### src/rtl/lab_dp.sv
// lab_dp: accumulator-machine datapath.
// Holds PC, IR, the A accumulator, a 32x8 synchronous-read RAM and an add/sub unit.
// The control unit drives the strobes. The datapath returns the opcode and the
// sign/zero flags of A. A host port can own the RAM to load or read back programs.
// The opcode width DATA_W-ADDR_W is expected to be 3.
module lab_dp #(
  parameter int DATA_W = 8,
  parameter int ADDR_W = 5
) (
  input  logic                     clock,
  input  logic                     reset,
  input  logic                     IRload,
  input  logic                     JMPmux,
  input  logic                     PCload,
  input  logic                     Meminst,
  input  logic                     MemWr,
  input  logic [1:0]               Asel,
  input  logic                     Aload,
  input  logic                     Sub,
  input  logic                     Halt,
  input  logic [DATA_W-1:0]        in_data,
  input  logic                     prog_en,
  input  logic                     prog_we,
  input  logic [ADDR_W-1:0]        prog_addr,
  input  logic [DATA_W-1:0]        prog_data,
  output logic [DATA_W-ADDR_W-1:0] IR,
  output logic                     Aeq0,
  output logic                     Apos,
  output logic [DATA_W-1:0]        A_out,
  output logic [ADDR_W-1:0]        PC_out,
  output logic [DATA_W-1:0]        mem_q
);

  localparam int DEPTH = 1 << ADDR_W;

  // Encodings of the A source select.
  typedef enum logic [1:0] {
    A_SRC_ALU  = 2'b00,
    A_SRC_IN   = 2'b01,
    A_SRC_MEM  = 2'b10,
    A_SRC_ZERO = 2'b11
  } a_src_e;

  // Architectural registers.
  logic [ADDR_W-1:0] pc_q;
  logic [DATA_W-1:0] ir_q;
  logic [DATA_W-1:0] a_q;

  // RAM storage and port signals.
  logic [DATA_W-1:0] ram [DEPTH];
  logic [ADDR_W-1:0] ram_addr;
  logic              ram_we;
  logic [DATA_W-1:0] ram_wdata;

  // Next-state values.
  logic              cpu_en;
  logic [ADDR_W-1:0] pc_next;
  logic [DATA_W-1:0] alu_res;
  logic [DATA_W-1:0] a_next;
  a_src_e            a_src;

  // The CPU may change state only when the host does not own the RAM and the machine is not halted.
  assign cpu_en = ~prog_en & ~Halt;
  assign a_src  = a_src_e'(Asel);

  // RAM port mux: the host port wins over the CPU, and a CPU write under host ownership is dropped.
  always_comb begin
    // NOTE: every signal written here gets a default first, so no path can leave it unassigned and infer a latch.
    ram_addr  = pc_q;
    ram_we    = 1'b0;
    ram_wdata = a_q;
    if (prog_en) begin
      ram_addr  = prog_addr;
      ram_we    = prog_we;
      ram_wdata = prog_data;
    end else begin
      ram_addr  = Meminst ? ir_q[ADDR_W-1:0] : pc_q;
      ram_we    = MemWr & ~Halt;
      ram_wdata = a_q;
    end
  end

  // Add/sub unit. The result wraps modulo 2^DATA_W with no carry or overflow flag.
  always_comb begin
    alu_res = Sub ? (a_q - mem_q) : (a_q + mem_q);
  end

  // PC source: sequential increment, wrapping at the top, or the jump target in the IR operand field.
  always_comb begin
    pc_next = JMPmux ? ir_q[ADDR_W-1:0] : (pc_q + ADDR_W'(1));
  end

  // A source select.
  always_comb begin
    a_next = '0;
    case (a_src)
      A_SRC_ALU:  a_next = alu_res;
      A_SRC_IN:   a_next = in_data;
      A_SRC_MEM:  a_next = mem_q;
      A_SRC_ZERO: a_next = '0;
      default:    a_next = '0;
    endcase
  end

  // PC, IR and A: load on their strobes while the CPU is enabled.
  always_ff @(posedge clock or negedge reset) begin
    if (!reset) begin
      pc_q <= '0;
      ir_q <= '0;
      a_q  <= '0;
    end else if (cpu_en) begin
      // NOTE: state uses non-blocking assignments so every register samples pre-edge values, whatever the statement order.
      if (PCload) pc_q <= pc_next;
      if (IRload) ir_q <= mem_q;
      if (Aload)  a_q  <= a_next;
    end
  end

  // RAM write port. The contents survive reset so a loaded program is kept.
  always_ff @(posedge clock) begin
    // NOTE: the memory array has no reset; this lets it map onto RAM macros, and program contents must persist.
    if (ram_we) ram[ram_addr] <= ram_wdata;
  end

  // Synchronous read register. It sees the pre-write contents on a same-address read-during-write.
  always_ff @(posedge clock or negedge reset) begin
    if (!reset) mem_q <= '0;
    else        mem_q <= ram[ram_addr];
  end

  // Status and display outputs, taken from the A register only and never from the ALU.
  assign IR     = ir_q[DATA_W-1:ADDR_W];
  assign Aeq0   = (a_q == '0);
  assign Apos   = ~a_q[DATA_W-1];
  assign A_out  = a_q;
  assign PC_out = pc_q;

endmodule

### config.mk
export PLATFORM = ihp-sg13g2
export DESIGN_NAME = lab_dp
export DESIGN_NICKNAME = d
export VERILOG_FILES = /design/src/rtl/lab_dp.sv
export SDC_FILE = /design/constraint.sdc
export NUM_CORES = 1
export LEC_CHECK = 0
export BUFFER_PORTS_ARGS = -buffer_cell sg13g2_buf_4
export CAP_MARGIN = 10
export CORE_UTILIZATION = 36
export DETAILED_ROUTE_END_ITERATION = 6
export GPL_TIMING_DRIVEN = 0
export HOLD_SLACK_MARGIN = 0.15
export SLEW_MARGIN = 0
export SYNTH_ARGS = -nofsm -noshare
export SYNTH_HDL_FRONTEND = slang
export SYNTH_SLANG_ARGS = --single-unit
### constraint.sdc
create_clock -name clock -period 3.1 [get_ports clock]
set_input_delay 0.31 -clock clock [delete_from_list [all_inputs] [get_ports clock]]
set_output_delay 0.31 -clock clock [all_outputs]
set_load 0.02 [all_outputs]
==> flow_metrics.py, run 1 <==
metrics = {
    "cts": {
        "clk_pin_slew_worst_paths_ns": 0.03,
        "cts_root_buf": "buf_8",
        "cts_htree_levels": 3,
        "cts_buffers": 45,
        "cts_repair_resize_count": 0,
        "cts_tree": "built",
        "clkSinkCount": 285,
        "clock_latency_ns": 0.31,
        "cts_buffer_depth": 3,
    },
    "synth": {
        "syn_avg_cell_area_um2": 19.10,
        "synth_top_area_share_pct": 55.56,
        "yosysTopAreaCell": "dfrbpq_1",
        "yosys_warnings": 1,
        "postSynthCellCount": 1316,
        "ys_ff_latch": 285,
        "yosysSeqAreaShare_pct": 55.56,
        "ys.flop_type": "dfrbpq_1",
        "yosys-top-cells-area": "dfrbpq_1 (56%), a21oi_1 (10%), mux4_1 (9.7%), nor2_1 (8.1%), buf_2 (1.8%)",
        "synth_area_um2": 25130,
        "yosysUniqueCellTypes": 40,
    },
    "min_path": {
        "hp-class": "input port to register",
        "worstHoldStart": "in_data[4]",
    },
    "floorplan": {
        "coreArea_um2": 68730,
        "die_y_um": 299.2,
        "io_pins": 61,
        "tap_cells": 0,
        "die_w_um": 299.2,
        "fp.dieArea_um2": 89520,
        "initial_core_util_pct": 36.56,
        "num_rows": 69,
    },
    "sta": {
        "slew_violations": 0,
        "clock-skew-final_ns": 0.01271,
        "relSlewSlack_pct": 67.81,
        "timing.setup.tns_ns": 0,
        "setup_violations": 0,
        "timing.final.crit_share_pct": 88.31,
        "tightest_slew_ns": 0.8071,
        "hold_viol_final": 0,
        "period_minus_slack_ns": 2.738,
        "fmax_mhz": 365.3,
        "drv_fanout": 0,
        "rsz0062_at_grt": "no",
    },
    "setup_path": {
        "critPathLaunchType": "register",
        "cp.required_ns": 3.23,
        "startpoint": "PC_out[1]",
        "cpPeakStageDelay_ns": 0.48,
        "crit_slowest_cell": "buf_1",
        "cp.arrival_ns": 2.87,
        "crit_path_frequent_cell": "buf_1",
        "cp-end-kind": "register",
        "path_class": "register to register",
        "crit_chain": "buf_1 -> mux2_1 -> o21ai_1 -> buf_1 -> buf_4 -> buf_1 -> buf_2 -> buf_1 -> mux4_1 -> a22oi_1 -> nand4_1",
        "rr_startpoint": "PC_out[1]",
        "crit_fanout": 8,
    },
    "cells_and_area": {
        "layout_common_cells": "dfrbpq_1 (285), a21oi_1 (283), nor2_1 (282)",
        "multi_input_area_um2": 9925,
        "drive_gt1_share_pct": 12.34,
        "ff_latch_area_um2": 13960,
        "fillers": 3971,
        "area_delta_synth_final_pct": 21.40,
        "layout_commonest_cell": "dfrbpq_1",
        "antenna_cells": 0,
        "finalNetCount": 1798,
        "final_area_um2": 30510,
    },
    "grt": {
        "grt_pass1_vias": 11460,
        "grt_pass1_wl_um": 88500,
        "grt_usage_pct": 8.705,
        "grt_max_degree": 9,
        "antenna_found_initial": 0,
        "grt_overflow": 0,
    },
    "detailed_routing": {
        "route.layer.metal2.wl_um": 29840,
        "vias": 11510,
        "avgViaCountPerCell": 6.515,
        "drt_iter0_markers": 738,
        "drc_errors": 0,
        "avgRoutedWirePerCell_um": 34.20,
        "metal3_length_um": 27100,
        "drtPass1Iterations": 5,
        "ant_nets": 0,
        "metal4_length_um": 3258,
        "wirelength_um": 60400,
    },
    "power": {
        "vdd_drop_max_mv": 10.81,
        "powerDensity_nw_per_um2": 484.5,
        "leakagePower_nw": 2587,
    },
    "place": {
        "place_congestion": 0.4733,
        "placed_area_um2": 28420,
        "portBuffers": 56,
        "dp_hpwl_um": 46550,
    },
    "run_status": {
        "status": "finished, final reports clean",
    },
    "job": {
        "maxCapViolCount": 0,
    },
}
==> registers in the layout, summed over array words and instances, names as in the netlist <==
signal / flops
ir_q: 8
PC_out: 5
A_out: 8
mem_q: 8
ram: 256
==> path summary, 6_finish.rpt <==
path,end,cells after the start,slack [ns]
max in group asynchronous,mem_q[3],5,1.76
max reg2reg,mem_q[6],11,0.36
max,mem_q[6],11,0.36
min,A_out[4],3,0.26
min in group asynchronous,A_out[7],2,0.55
min reg2reg,ir_q[5],2,0.28
==> cell usage after synthesis (9+ instances only) <==
| library cell | n |
|---|---|
| buf_1 | 53 |
| a21oi_1 | 283 |
| nor3_1 | 9 |
| dfrbpq_1 | 285 |
| o21ai_1 | 38 |
| nand3_1 | 13 |
| buf_2 | 50 |
| nand2b_1 | 11 |
| mux4_1 | 64 |
| nor2_1 | 282 |
| nor2_2 | 35 |
| a22oi_1 | 41 |
| nand2_1 | 30 |
| nand4_1 | 12 |
| mux2_1 | 11 |
| inv_1 | 15 |
==> layout make-up <==
class                           instances  area share (%)
Timing Repair Buffer                  145           4.841
Tie cell                              256           6.090
Buffer                                116           3.759
Multi-Input combinational cell        898           32.53
Clock buffer                           50           6.721
Inverter                               16          0.2914
Sequential cell                       285           45.77
==> timing repair <==
item                       4_1_cts  5_1_grt
setup buffers                    0        0
hold buffers                     2        0
setup endpoints to repair        0        0
hold endpoints to repair         2        0
==> cell families after synthesis <==
| kind of cell | Yosys count | share of synthesized area (%) |
|---|---|---|
| AND/OR/NAND/NOR | 436 | 14.20 |
| flip-flops | 285 | 55.56 |
| AO/OA/AOI/OAI | 375 | 14.08 |
| buffers and inverters | 132 | 4.917 |
| multiplexers | 76 | 10.58 |
| other | 1 | 0.02888 |
| XOR/XNOR | 11 | 0.6354 |
==> worst max-delay path, delay by kind of cell (launching register included) <==
kind            cells  cell delay [ns]
compound gates      2             0.24
buf+inv             6             1.36
flops               1             0.18
mux                 2             0.55
simple gates        1             0.22
==> per-stage QoR <==
| step | hold WS [ns] | power, mW | worst slack (ns) | util, % | cells |
|---|---|---|---|---|---|
| after detailed placement | 0.2768 | 11.55 | 0.1216 | 41.36 | 1714 |
| after global routing | 0.2309 | 15.34 | 0.1821 | 44.39 | 1766 |
| after CTS | 0.2197 | 14.76 | 0.3316 | 44.39 | 1766 |
| after global placement | 0.2761 | 11.32 | 0.8015 | 40.44 | 1627 |
| after floorplan | 0.2605 | 10.20 | 1.431 | - | 1571 |
| final | 0.2567 | 14.78 | 0.3625 | 44.39 | 1766 |
==> routing by layer <==
layer   vias up  share of wire [%]  track usage [%]
Metal1     5571                  -                -
Metal3      404                 45            13.91
Metal5        -               0.34          0.04997
Metal4       21                5.4           0.4714
Metal2     5510                 49            21.10
==> power by group <==
group	total, mW	internal, mW	switching (mW)
registers	7.95	7.32	0.636
clock network	3.20	2.10	1.10
logic	3.62	1.67	1.95
total	14.8	11.1	3.69
(Power assumes the default switching activity.)
==> run 2, diff against run 1 <==
CORE_MARGIN = 20   (was not set)
==> flow_metrics.py, run 2 (synthesized netlist as in run 1, its figures left out) <==
metrics = {
    "run_status": {
        "status": "finished, final reports clean",
    },
    "min_path": {
        "hp-class": "input port to register",
    },
    "sta": {
        "fmax_mhz": 348.8,
        "hold_viol_final": 0,
        "rsz0062_at_grt": "no",
        "tightest_slew_ns": 0.8381,
        "timing.final.crit_share_pct": 92.50,
        "drv_fanout": 0,
        "worst_slack_ns": 0.2327,
        "whs_ns": 0.2508,
        "setup_violations": 0,
        "clock-skew-final_ns": 0.009226,
        "slew_violations": 0,
        "relSlewSlack_pct": 66.57,
        "timing.setup.tns_ns": 0,
        "period_minus_slack_ns": 2.867,
    },
    "cts": {
        "cts_tree": "built",
        "cts_hold_buffers": 1,
        "cts_htree_levels": 3,
        "clk_pin_slew_worst_paths_ns": 0.03,
        "clkSinkCount": 285,
        "clock_latency_ns": 0.31,
        "cts_buffers": 45,
        "cts_repair_resize_count": 0,
        "cts_setup_buffers": 0,
        "cts_root_buf": "buf_8",
        "cts_buffer_depth": 3,
    },
    "cells_and_area": {
        "ff_latch_area_um2": 13960,
        "fillers": 3997,
        "layout_commonest_cell": "dfrbpq_1",
        "layout_common_cells": "dfrbpq_1 (285), a21oi_1 (283), nor2_1 (282)",
        "area_delta_synth_final_pct": 21.34,
        "finish.utilization_pct": 44.28,
        "final_area_um2": 30490,
        "finalNetCount": 1797,
        "top_register": "ram",
        "final_cells": 1765,
        "drive_gt1_share_pct": 12.35,
        "antenna_cells": 0,
        "largest_reg_flops": 256,
        "multi_input_area_um2": 9925,
    },
    "detailed_routing": {
        "metal4_length_um": 2820,
        "drt_iter0_markers": 711,
        "metal3_length_um": 26790,
        "ant_nets": 0,
        "drtPass1Iterations": 5,
        "wirelength_um": 60150,
        "vias": 11210,
        "route.layer.metal2.wl_um": 30430,
        "avgViaCountPerCell": 6.354,
        "avgRoutedWirePerCell_um": 34.08,
        "drc_errors": 0,
    },
    "setup_path": {
        "crit_fanout": 8,
        "critPathLaunchType": "register",
        "cp.required_ns": 3.24,
        "cp-end-kind": "register",
        "cp.arrival_ns": 3.01,
        "path_class": "register to register",
    },
    "floorplan": {
        "die_w_um": 304.2,
        "io_pins": 61,
        "tap_cells": 0,
        "fp.dieArea_um2": 92540,
        "num_rows": 69,
        "die_y_um": 304.2,
        "coreArea_um2": 68860,
        "initial_core_util_pct": 36.50,
    },
    "grt": {
        "grt_use_metal3_pct": 13.24,
        "gr-usage-metal4_pct": 0.7162,
        "grt_usage_pct": 8.346,
        "grtUsagemetal2_pct": 20.21,
        "grt_pass1_vias": 11400,
        "grt_overflow": 0,
        "antenna_found_initial": 0,
        "grt_pass1_wl_um": 87860,
        "globalRoute.busiestLayer": "Metal2",
        "grt_max_degree": 9,
    },
    "power": {
        "powerDensity_nw_per_um2": 485.9,
        "power.total_mw": 14.82,
        "leakagePower_nw": 2596,
        "vdd_drop_max_mv": 5.135,
    },
    "place": {
        "portBuffers": 56,
        "placed_area_um2": 28420,
        "dp_slack_ns": 0.07319,
        "dp_hpwl_um": 46330,
        "place_congestion": 0.5247,
        "placedCellCount": 1714,
    },
    "job": {
        "maxCapViolCount": 0,
    },
}
==> run 2: cell count changes in the layout (fill, tap and decap cells not counted) <==
cell	change
dlygate4sd3_1	-1
==> run 2: report_power, final <==
| part | internal (mW) | switching (mW) | total [mW] |
|---|---|---|---|
| Combinational | 1.67 | 1.98 | 3.65 |
| Clock | 2.10 | 1.12 | 3.22 |
| Sequential | 7.32 | 0.624 | 7.94 |
==> run 2: worst max-delay path: stages, from the launching register on <==
cell      delay (ns)
dfrbpq_1        0.18
buf_1           0.12
mux2_1          0.14
o21ai_1         0.12
buf_1           0.14
buf_4           0.14
buf_1           0.28
buf_2           0.23
buf_1           0.55
mux4_1          0.40
a22oi_1         0.18
nand4_1         0.22
==> run 2: metal layers <==
layer | up-vias | part of all wire, %
Metal1 | 5571 | -
Metal2 | 5328 | 51
Metal3 | 301 | 45
Metal4 | 14 | 4.7
Metal5 | - | 0.18
==> run 2: final cells by class <==
type                            count  area share [%]
Inverter                           16          0.2916
Tie cell                          256           6.093
Clock buffer                       50           6.724
Multi-Input combinational cell    898           32.55
Sequential cell                   285           45.79
Buffer                            116           3.761
Timing Repair Buffer              144           4.790
==> run 2: final timing paths <==
path / from / endpoint / slack (ns) / cells past startpoint
setup / recovery: PC_out[1] / mem_q[1] / 0.23 / 11
hold / removal: in_data[1] / A_out[1] / 0.25 / 3
setup reg to reg: PC_out[1] / mem_q[1] / 0.23 / 11
hold reg to reg: ir_q[5] / ir_q[5] / 0.29 / 2
max in group asynchronous: reset / mem_q[0] / 1.84 / 5
min in group asynchronous: reset / A_out[1] / 0.44 / 2
==> run 3, diff against run 2 <==
BUFFER_PORTS_ARGS = -buffer_cell sg13g2_buf_2   (was -buffer_cell sg13g2_buf_4)
PLACE_DENSITY_LB_ADDON = 0.1   (was not set)
SETUP_SLACK_MARGIN = 0.3   (was not set)
==> flow_metrics.py, run 3 (synthesized netlist as in run 1, its figures left out) <==
metrics = {
    "setup_path": {
        "rr_startpoint": "PC_out[0]",
        "crit_slowest_cell": "buf_1",
        "cp.required_ns": 3.23,
        "crit_path_frequent_cell": "buf_1",
        "rr_worst_depth": 12,
        "crit_fanout": 8,
        "rrSetupSlack_ns": 0.46,
        "cpPeakStageDelay_ns": 0.42,
        "cp-end-kind": "register",
        "cp.arrival_ns": 2.77,
        "crit_chain": "buf_1 -> inv_1 -> o21ai_1 -> o21ai_1 -> buf_1 -> buf_4 -> buf_1 -> buf_1 -> buf_1 -> mux4_1 -> a22oi_1 -> nand4_1",
        "worst_r2r_endpoint": "mem_q[7]",
        "crit_buf_inv": 7,
        "critPathLaunchType": "register",
        "path_class": "register to register",
        "path_delay_family": "buffers and inverters",
    },
    "grt": {
        "grt_usage_pct": 8.935,
        "grt_overflow": 0,
        "antenna_found_initial": 0,
        "grt_max_degree": 9,
        "grt_pass1_vias": 11520,
        "grt_pass1_wl_um": 91630,
    },
    "run_status": {
        "status": "finished, final reports clean",
    },
    "power": {
        "power.total_mw": 14.76,
        "powerDensity_nw_per_um2": 488.9,
        "leakagePower_nw": 2592,
        "vdd_drop_max_mv": 5.426,
    },
    "floorplan": {
        "tap_cells": 0,
        "io_pins": 61,
        "num_rows": 69,
        "die_w_um": 304.2,
        "initial_core_util_pct": 36.50,
        "coreArea_um2": 68860,
        "die_y_um": 304.2,
        "fp.dieArea_um2": 92540,
    },
    "cts": {
        "clock_latency_ns": 0.32,
        "cts_buffers": 45,
        "cts_hold_buffers": 0,
        "cts_root_buf": "buf_8",
        "cts_buffer_depth": 3,
        "clkSinkCount": 285,
        "clk_pin_slew_worst_paths_ns": 0.03,
        "cts_htree_levels": 3,
        "cts_tree": "built",
    },
    "cells_and_area": {
        "finish.utilization_pct": 43.83,
        "layout_commonest_cell": "dfrbpq_1",
        "finalNetCount": 1796,
        "antenna_cells": 0,
        "multi_input_area_um2": 9925,
        "largest_reg_flops": 256,
        "fillers": 4089,
        "ff_latch_area_um2": 13960,
        "area_delta_synth_final_pct": 20.11,
        "top_register": "ram",
        "layout_common_cells": "dfrbpq_1 (285), a21oi_1 (283), nor2_1 (282)",
        "drive_gt1_share_pct": 12.76,
    },
    "sta": {
        "tightest_slew_ns": 0.7625,
        "setup_violations": 0,
        "clock-skew-final_ns": 0.008697,
        "fmax_mhz": 379.2,
        "drv_fanout": 0,
        "slew_violations": 0,
        "period_minus_slack_ns": 2.637,
        "rsz0062_at_grt": "no",
        "worst_slack_ns": 0.4631,
        "timing.setup.tns_ns": 0,
        "relSlewSlack_pct": 69.59,
        "hold_viol_final": 0,
        "timing.final.crit_share_pct": 85.06,
    },
    "min_path": {
        "worstHoldStart": "Asel[0]",
        "min_delay_path_depth": 2,
        "hold_end": "A_out[0]",
        "hp-class": "input port to register",
    },
    "detailed_routing": {
        "ant_nets": 0,
        "top_layer": "Metal5",
        "drc_errors": 0,
        "vias": 11030,
        "avgViaCountPerCell": 6.252,
        "metal3_length_um": 30050,
        "route.layer.metal2.wl_um": 32110,
        "wirelength_um": 63850,
        "avgRoutedWirePerCell_um": 36.20,
        "metal4_length_um": 1590,
        "drt_iter0_markers": 569,
        "drtPass1Iterations": 5,
    },
    "place": {
        "dp_hpwl_um": 48510,
        "portBuffers": 56,
        "dp_slack_ns": 0.01975,
        "place_congestion": 0.4935,
    },
    "job": {
        "maxCapViolCount": 0,
    },
}
## run 3: changes by cell type in the layout (fill, tap and decap cells not counted)
cell           change
buf_2             +63
buf_1              -7
buf_4             -56
dlygate4sd3_1      -1
## run 3: area by class of cell
cell class,instances,area share (%)
inverter,16,0.2946
buffer,116,3.799
sequential,285,46.26
tie,256,6.156
timing repair buffer,143,3.817
clock buffer,50,6.793
multi-input combinational,898,32.88
## run 3: timing repair
| item | in CTS | in global routing |
|---|---|---|
| setup buffers | 0 | 0 |
| resized for setup | 4 | 3 |
| endpoints found under the setup margin | 3 | 5 |
| endpoints found under the hold margin | 0 | 0 |
## run 3: worst reg2reg max path, stage delays in order (launching register included)
cell and delay [ns]:
dfrbpq_1 0.17, buf_1 0.12, inv_1 0.07, o21ai_1 0.11, o21ai_1 0.10, buf_1 0.13, buf_4 0.13, buf_1 0.22
buf_1 0.24, buf_1 0.42, mux4_1 0.25, a22oi_1 0.22, nand4_1 0.27
## run 3: worst max path at each step
stage,startpoint,end,slack [ns],depth (start not counted)
finish,PC_out[0],mem_q[7],0.46,12
global route,PC_out[0],mem_q[7],0.31,12
CTS,PC_out[1],mem_q[6],0.31,11
detailed placement,prog_en,mem_q[4],0.02,12
global placement,prog_en,mem_q[6],0.70,10
floorplan,Meminst,mem_q[6],1.43,9
## run 3: where the power goes
part / switching (mW) / total (mW) / internal, mW
sequential: 0.595 / 7.91 / 7.31
clock: 1.14 / 3.25 / 2.10
combinational: 2.00 / 3.60 / 1.60
total: 3.73 / 14.8 / 11.0
## run 3: metal layers
layer	track usage, %	vias to the layer above
Metal1	-	5572
Metal2	20.65	5268
Metal5	0	-
Metal3	15.23	176
Metal4	0.4224	12
## run 3: metrics by stage
stage / instances / instance area (µm²) / hold slack, ns
2_1_floorplan: 1571 / 26980 / 0.2605
3_3_place_gp: 1627 / 27490 / 0.2733
3_5_place_dp: 1714 / 28120 / 0.2750
4_1_cts: 1764 / 30180 / 0.1935
5_1_grt: 1764 / 30180 / 0.1892
6_report: 1764 / 30180 / 0.2186
